$ cat config.mk
export PLATFORM = asap7
export DESIGN_NAME = sync_down_counter
export DESIGN_NICKNAME = d
export VERILOG_FILES = /design/src/rtl/sync_down_counter.sv
export SDC_FILE = /design/constraint.sdc
export NUM_CORES = 1
export LEC_CHECK = 0
export BUFFER_PORTS_ARGS = -buffer_cell BUFx2_ASAP7_75t_R
export CAP_MARGIN = 20
export CORE_MARGIN = 2
export CORE_UTILIZATION = 45
export CORNER = TC
export DETAILED_ROUTE_END_ITERATION = 10
export GPL_TIMING_DRIVEN = 0
export PLACE_DENSITY = 0.69
export SETUP_SLACK_MARGIN = 20.0
export SYNTH_ARGS = -nofsm -noshare
export SYNTH_HDL_FRONTEND = slang
export SYNTH_SLANG_ARGS = --single-unit
$ cat constraint.sdc
# times in ps, capacitances in fF
create_clock -name clk -period 521 [get_ports clk]
set_clock_uncertainty 15 [all_clocks]
set_input_delay 52.1 -clock clk [delete_from_list [all_inputs] [get_ports clk]]
set_output_delay 52.1 -clock clk [all_outputs]
set_load 5 [all_outputs]
$ cat src/rtl/sync_down_counter.sv
// Loadable synchronous down counter with one-shot / auto-reload modes.
// A two-state FSM (IDLE/RUN) gates counting and drives busy; tc is a registered one-cycle pulse.
module sync_down_counter #(
  parameter int WIDTH = 4
) (
  input  logic             clk,
  input  logic             rst,
  input  logic             ld,
  input  logic [WIDTH-1:0] din,
  input  logic             en,
  input  logic             mode,
  output logic [WIDTH-1:0] out,
  output logic             tc,
  output logic             busy
);

  typedef enum logic {
    IDLE = 1'b0,
    RUN  = 1'b1
  } state_t;

  localparam logic [WIDTH-1:0] ZERO = '0;
  localparam logic [WIDTH-1:0] ONE  = {{(WIDTH-1){1'b0}}, 1'b1};

  state_t           state_q, state_d;
  logic [WIDTH-1:0] out_q, out_d;
  logic [WIDTH-1:0] reload_q, reload_d;
  logic             tc_q, tc_d;

  always_comb begin
    // NOTE: every output of this block gets a default first, so no path leaves a
    // signal unassigned and no latch is inferred.
    state_d  = state_q;
    out_d    = out_q;
    reload_d = reload_q;
    tc_d     = 1'b0;

    if (ld) begin
      out_d    = din;
      reload_d = din;
      state_d  = (din != ZERO) ? RUN : IDLE;
    end else begin
      unique case (state_q)
        IDLE: begin
          // Holds everything; en has no effect until a load.
        end
        RUN: begin
          if (en) begin
            if (out_q > ONE) begin
              out_d = out_q - ONE;
            end else if (out_q == ONE) begin
              out_d   = ZERO;
              tc_d    = 1'b1;
              state_d = mode ? RUN : IDLE;
            end else if (mode && (reload_q != ZERO)) begin
              // Sitting at zero in auto-reload: restart from the stored value.
              out_d = reload_q;
            end else begin
              // Zero with nothing to reload (or one-shot selected): park at zero, never wrap.
              state_d = IDLE;
            end
          end
        end
        default: state_d = IDLE;
      endcase
    end
  end

  // NOTE: state registers use non-blocking assignments so every flop samples
  // the pre-edge values, independent of statement order.
  always_ff @(posedge clk or negedge rst) begin
    if (!rst) begin
      state_q  <= IDLE;
      out_q    <= ZERO;
      reload_q <= ZERO;
      tc_q     <= 1'b0;
    end else begin
      state_q  <= state_d;
      out_q    <= out_d;
      reload_q <= reload_d;
      tc_q     <= tc_d;
    end
  end

  assign out  = out_q;
  assign tc   = tc_q;
  assign busy = (state_q == RUN);

endmodule

# Word-level counts from Yosys, hierarchy flattened
# Cells that the tools add are included.
# op_classes
addsub,1
n_lt_le_gt_ge,1
n_eq_ne,1
n_mux,19
n_reduce_logical,7
# op_table
op,count
$mux 4,6
$mux 1,13
$reduce_bool 4->1,3
$eq 4x1->1 const B,1
$gt 4x1->1 const B,1
$reduce_bool 2->1,2
$sub 4x1->4 const B,1
$reduce_and 3->1,1
$logic_and 1x1->1,1
# word_totals
register_bits,10
inputBits,9
out_inout_bits,6
word_cells,33

# Logic depth before layout (Yosys ltp)
# Gate-level depths: netlist of run 1.
# depth
ltp_word,8
depth_mapped,6
ltp_nobuf,4

# Worst setup path after synthesis of run 1
# OpenSTA, ideal clock, no wires.
# synth_timing
kind,register to register
start,register out_q[2] (netlist: out[2])
end,register out_q[2] (netlist: out[2])
arrival_ps,218.2
required_ps,497.7
setup_slack_ps,279.5
stages_incl_launch_ff,5
n_path_buf,0
synth_period_minus_slack_ps,241.5
path_cell_list,DFFASRHQNx1 INVx1 OA211x2 OR4x1 OA21x2
# synth_between
elab_chain_len,6
# synth_lines
element,line,rtl
"start, declared",26,"logic [WIDTH-1:0] out_q, out_d;"
"start signal, assigned",79,out_q <= out_d;
"parallel branches: the longest is 6 deep, another holds $sub 4x1->4",n/a,
# Parallel ways; which one is timed is not known. The select of a mux whose other input is x is not followed.
# A chain may end at the register's enable or synchronous reset.

# Final worst setup path of run 1
# layout_timing
start,register out_q[2] (netlist: out[2])
end,register out_q[0] (netlist: out[0])
# layout_between
elab_chain_len,6
# layout_lines
element
"parallel branches: the longest is 6 deep, another holds $gt 4x1->1"
# Parallel ways; which one is timed is not known. The select of a mux whose other input is x is not followed.

==> flow_metrics.tcl, run 1 <==
set metrics [dict create \
    m4_usage_pct 2.13 \
    min_period_ps 252 \
    ys_types 25 \
    fin_util_pct 65.3 \
    grtUsageTotal_pct 3.60 \
    num_io_pins 15 \
    worst-slew-pin-transition_ps 61.9 \
    grt.busiest_layer "M2" \
    drc 0 \
    critPathLaunchType "flip-flop" \
    crit_fanout 6 \
    yosysSeqAreaShare_pct 42.2 \
    nets 104 \
    grt_first_pass_wirelength_um 314 \
    syn2layout_area_growth_pct 28.7 \
    yosys_warnings 1 \
    grt_max_degree 11 \
    synth_area_um2 8.98 \
    rr_worst_depth 5 \
    m3_usage_pct 6.68 \
    slew_headroom_pct 80.7 \
    min_period_over_period_pct 48.4 \
    multiInputGateArea_um2 4.27 \
    fillers 112 \
    synthCells 66 \
    leakage_nw 7.50 \
    first_pass_iters 2 \
    worstReg2RegStart "out[2]$_DFFE_PN0P_" \
    cts-resized-gates 0 \
    drtIter0Drc 50 \
    r2r_slack_ps 269 \
    maxCapViolations 0 \
    io_buffers 14 \
    synth-seq-cells 10 \
    arrival_ps 261 \
    drt-m2-wl_um 66 \
    cts_buffer_depth 2 \
    cp-startpoint "out[2]$_DFFE_PN0P_" \
    cts_sinks 10 \
    m3_length_um 88 \
    htreeDepth 1 \
    finalSetupViolCount 0 \
    ant_nets 0 \
    routedWlPerCell_um 1.53 \
    die_area_um2 71.7 \
    die_h_um 8.47 \
    coreArea_um2 17.7 \
    fp.dieW_um 8.47 \
    insertion_delay_ps 39 \
    overflow 0 \
    use_m2_pct 6.86 \
    drv_slew 0 \
    required_ps 530 \
    grt_pass1_vias 708 \
    gp_congestion 0.503 \
    hold_buffers 1 \
    diodes 0 \
    synth_top_cell_by_area "DFFASRHQNx1" \
    slowest_stage "DFFASRHQNx1" \
    critPathMaxStageDelay_ps 81 \
    finalHoldViolCount 0 \
    post-dp-hpwl_um 154 \
    syn_avg_cell_area_um2 0.136 \
    tns_ps 0 \
    initial_utilization_pct 50.7 \
    peakVddDrop_uv 1380 \
    rows 15 \
    cellPowerDensity_nw_per_um2 5730 \
    cts_setup_buffers 0 \
    drive_above_1_share_pct 37.6 \
    synthTopCellsByArea "DFFASRHQNx1 42%, OA211x2 5.2%, NOR2x1 4.9%, INVx1 4.4%, AO21x1 3.9%" \
    grt_setup_unrepaired "false" \
    min_path_type "input pin to async pin" \
    wl_m4_um 19 \
    cts_buffers 3 \
    finalWirelength_um 188 \
    dp.cells 119 \
    status "finished, final reports clean" \
    regArea_um2 3.79 \
    clk_pin_slew_ps 18 \
    cts_tree "built" \
    synth_top_cell_area_share_pct 42.2 \
    cp-end-kind "flip-flop" \
    post_drt_via_cell_ratio 5.65 \
    layout.cells.non_filler 123 \
    cts-root-buf "BUFx2" \
    num_vias 695 \
    fmax_ghz 3.97 \
    crit_type "flip-flop to flip-flop" \
    worstPathCellList "AND4x2, OA211x2, BUFx6f, OR2x2, OA21x2" \
    r2r_end "out[0]$_DFFE_PN0P_" \
]
-- state kept, by name, indices dropped and copies added (netlist names) --
name,count
out,4
reload_q,4
busy,1
tc,1
-- metal layers --
layer  share of wire, %  vias up
M5                  7.4        0
M1                    -      276
M6                    0        0
M3                   47       33
M2                   35      373
M7                    0        -
M4                   10       13
-- where the power goes --
group	leakage [nW]	internal, mW	switching, mW
Clock	0.205	0.00593	0.00711
Sequential	1.74	0.0224	0.00383
Combinational	5.56	0.0120	0.0150
Total	7.50	0.0403	0.0259
-- area by class of cell --
cell class              instances  area share (%)
repair buffers                 15            9.46
inverters                      10            4.41
multi-input cells              42            36.9
tie cells                      10            3.78
clock buffers                   3            1.89
well taps                      30            7.57
plain buffers                   3            3.15
flip-flops and latches         10            32.8
-- cells in the mapped netlist (all sizes together) --
| library cell | count |
|---|---|
| AND2 | 3 |
| AND3 | 3 |
| AND4 | 3 |
| AND5 | 1 |
| AO21 | 4 |
| AO22 | 3 |
| AO32 | 1 |
| AOI21 | 1 |
| BUF | 3 |
| DFFASRHQN | 10 |
| INV | 10 |
| NAND2 | 3 |
| NOR2 | 5 |
| OA21 | 3 |
| OA211 | 4 |
| OAI21 | 3 |
| OR2 | 1 |
| OR3 | 1 |
| OR4 | 2 |
| OR5 | 1 |
| TIEHI | 1 |
-- worst max-delay path by stage --
stage / slack, ps / endpoint / depth (start not counted)
finish: 269 / out[0]$_DFFE_PN0P_ / 5
global route: 261 / out[0]$_DFFE_PN0P_ / 5
CTS: 270 / out[0]$_DFFE_PN0P_ / 5
detailed placement: 272 / out[0]$_DFFE_PN0P_ / 5
global placement: 273 / out[2]$_DFFE_PN0P_ / 5
floorplan: 279 / out[2]$_DFFE_PN0P_ / 4
-- worst max-delay path, delay by kind of cell (launching register included) --
family	cells	cell delay, ps
DFF	1	81
AOI/OAI and AO/OA	2	51
buffers and inverters	1	19
and+or+nand+nor	2	69
-- layout by cell type (no fill, tap or decap), types with 2 or more instances in the layout --
cell,count
OA211x2,4
AO21x1,4
NAND2x1,3
AND4x1,2
NOR2x1,5
TIEHIx1,10
AO22x1,2
AND3x1,3
OAI21x1,3
INVx1,9
AND2x2,3
OA21x2,3
OR4x1,2
DFFASRHQNx1,10
BUFx2,19
BUFx6f,2
-- cell families after synthesis --
kind of cell,count (synthesis),share of synthesized area [%]
other cells,1,0.487
buf+inv,13,9.74
flops,10,42.2
compound gates,19,23.5
simple gates,23,24.0
-- stage by stage --
step           setup slack [ps]  instance area, um^2  power (mW)  hold slack, ps
4_1_cts                     270                 11.6      0.0667            9.21
5_1_grt                     261                 11.6      0.0690            9.00
3_3_place_gp                273                 11.3      0.0534            40.0
6_report                    269                 11.6      0.0662            10.1
3_5_place_dp                272                 11.3      0.0535            40.3
2_1_floorplan               279                 9.37      0.0469            15.9
Note: power is estimated with default switching activity, not from simulation.
==> run 2, diff against run 1 <==
PLACE_DENSITY = 0.72   (was 0.69)
clock period = 220 ps   (was 521 ps; I/O delays follow)
==> flow_metrics.tcl, run 2 (synthesized netlist as in run 1, its figures left out) <==
set metrics [dict create \
    status "finished with violations" \
    violations "setup timing" \
    finalHoldViolCount 0 \
    finalWorstSetupSlack_ps -18.5 \
    nets 117 \
    post_drt_via_cell_ratio 5.90 \
    syn2layout_area_growth_pct 47.9 \
    finalSetupViolCount 6 \
    wl_m4_um 23 \
    required_ps 242 \
    critPathMaxStageDelay_ps 63 \
    min_period_over_period_pct 108 \
    insertion_delay_ps 39 \
    drc 0 \
    drtIter0Drc 14 \
    slew_headroom_pct 82.6 \
    crit_type "flip-flop to flip-flop" \
    peakVddDrop_uv 5410 \
    slowest_stage "DFFASRHQNx1" \
    drt-m2-wl_um 73 \
    worstPathBufferInverterCount 2 \
    gp_congestion 0.505 \
    overflow 0 \
    crit_path_frequent_cell "BUFx6f" \
    grt_pass1_vias 742 \
    crit_fanout 6 \
    routedWlPerCell_um 1.53 \
    grt_setup_unrepaired "true" \
    die_h_um 8.47 \
    drv_slew 0 \
    min_path_cells 3 \
    post-dp-hpwl_um 152 \
    arrival_ps 261 \
    critPathLaunchType "flip-flop" \
    first_pass_iters 2 \
    num_vias 808 \
    drive_above_1_share_pct 50.5 \
    finalWirelength_um 210 \
    cts_buffer_depth 2 \
    cts_sinks 10 \
    fmax_ghz 4.19 \
    die_area_um2 71.7 \
    rr_worst_depth 6 \
    place_area_um2 11.3 \
    cp-end-kind "flip-flop" \
    grtUsageTotal_pct 3.86 \
    m3_length_um 100 \
    clk_pin_slew_ps 20 \
    cp_num_cells 6 \
    dp.cells 119 \
    grt_max_degree 11 \
    final_cell_mix "20 x BUFx2, 10 x DFFASRHQNx1, 10 x TIEHIx1, 8 x BUFx3" \
    diodes 0 \
    cts_tree "built" \
    cellPowerDensity_nw_per_um2 15200 \
    ant_nets 0 \
    leakage_nw 9.80 \
    worstPathCellList "BUFx6f, AND4x2, OA211x2, BUFx6f, OR5x1, OA21x2" \
    layout.cells.non_filler 137 \
    worst-slew-pin-transition_ps 55.6 \
    cts_buffers 3 \
    fp.dieW_um 8.47 \
    htreeDepth 1 \
    fin_area_um2 13.3 \
    rows 15 \
    cts-root-buf "BUFx2" \
    final_common_cell "BUFx2" \
    coreArea_um2 17.7 \
    fin_util_pct 75.0 \
    critPathTopFamily "flip-flops" \
    io_buffers 14 \
    min_period_ps 238 \
    grt_first_pass_wirelength_um 341 \
    maxCapViolations 0 \
    num_io_pins 15 \
    min_path_type "input pin to flip-flop" \
    initial_utilization_pct 50.7 \
]
[run 2: changes by cell type in the layout (fill, tap and decap cells not counted), sizes merged]
cell	delta
BUF	+14
[run 2: per-stage QoR]
step / hold WS [ps] / TNS, ps / setup WS (ps) / power [mW]
2_1_floorplan: -14.2 / -74.9 / -21.5 / 0.111
3_3_place_gp: 9.86 / -108 / -27.6 / 0.127
3_5_place_dp: 10.1 / -116 / -29.1 / 0.127
4_1_cts: 3.28 / -69.5 / -17.4 / 0.194
5_1_grt: 2.66 / -107 / -22.0 / 0.208
6_report: 4.88 / -82.2 / -18.5 / 0.202
[run 2: per-layer routing]
metal  global-route usage [%]  share of wire, %  up-vias
M4                       1.89                11       15
M2                       7.84                35      431
M3                       7.39                48       59
M6                          0                 0        0
M1                          -                 -      303
M7                          0                 0        -
M5                       1.79               5.7        0
[run 2: repair_timing]
action | CTS | global route
resized for setup | 13 | 6
hold endpoints to repair | 13 | 0
setup endpoints to repair | 8 | 11
pin swaps | 5 | 0
setup buffers | 6 | 2
hold buffers | 6 | 0
[run 2: worst reg2reg max path: cells and delay by family, from the launching register on]
kind	cells	stage delay, ps
buffers and inverters	2	44
AO/OA/AOI/OAI	2	57
AND/OR/NAND/NOR	2	57
flip-flops	1	63
[run 2: worst paths after layout]
kind / to / start / slack, ps
min in group asynchronous: out[3]$_DFFE_PN0P_ / rst / 11
min: reload_q[3]$_DFFE_PN0P_ / ld / 5
max reg2reg: out[3]$_DFFE_PN0P_ / out[0]$_DFFE_PN0P_ / -18
max in group asynchronous: reload_q[2]$_DFFE_PN0P_ / rst / 161
max: out[3]$_DFFE_PN0P_ / out[0]$_DFFE_PN0P_ / -18
min reg2reg: reload_q[2]$_DFFE_PN0P_ / reload_q[2]$_DFFE_PN0P_ / 62
[run 2: layout make-up]
| cell class | instances | area, um^2 |
|---|---|---|
| plain buffers | 3 | 0.365 |
| clock buffers | 4 | 0.394 |
| fillers | 93 | 4.43 |
| inverters | 10 | 0.612 |
| multi-input cells | 42 | 4.39 |
| flip-flops and latches | 10 | 3.79 |
| well taps | 30 | 0.875 |
| tie cells | 10 | 0.437 |
| repair buffers | 28 | 2.42 |
[run 2: power breakdown]
part / internal (mW) / switching, mW
Combinational: 0.0482 / 0.0474
Sequential: 0.0528 / 0.00535
Clock: 0.0290 / 0.0188
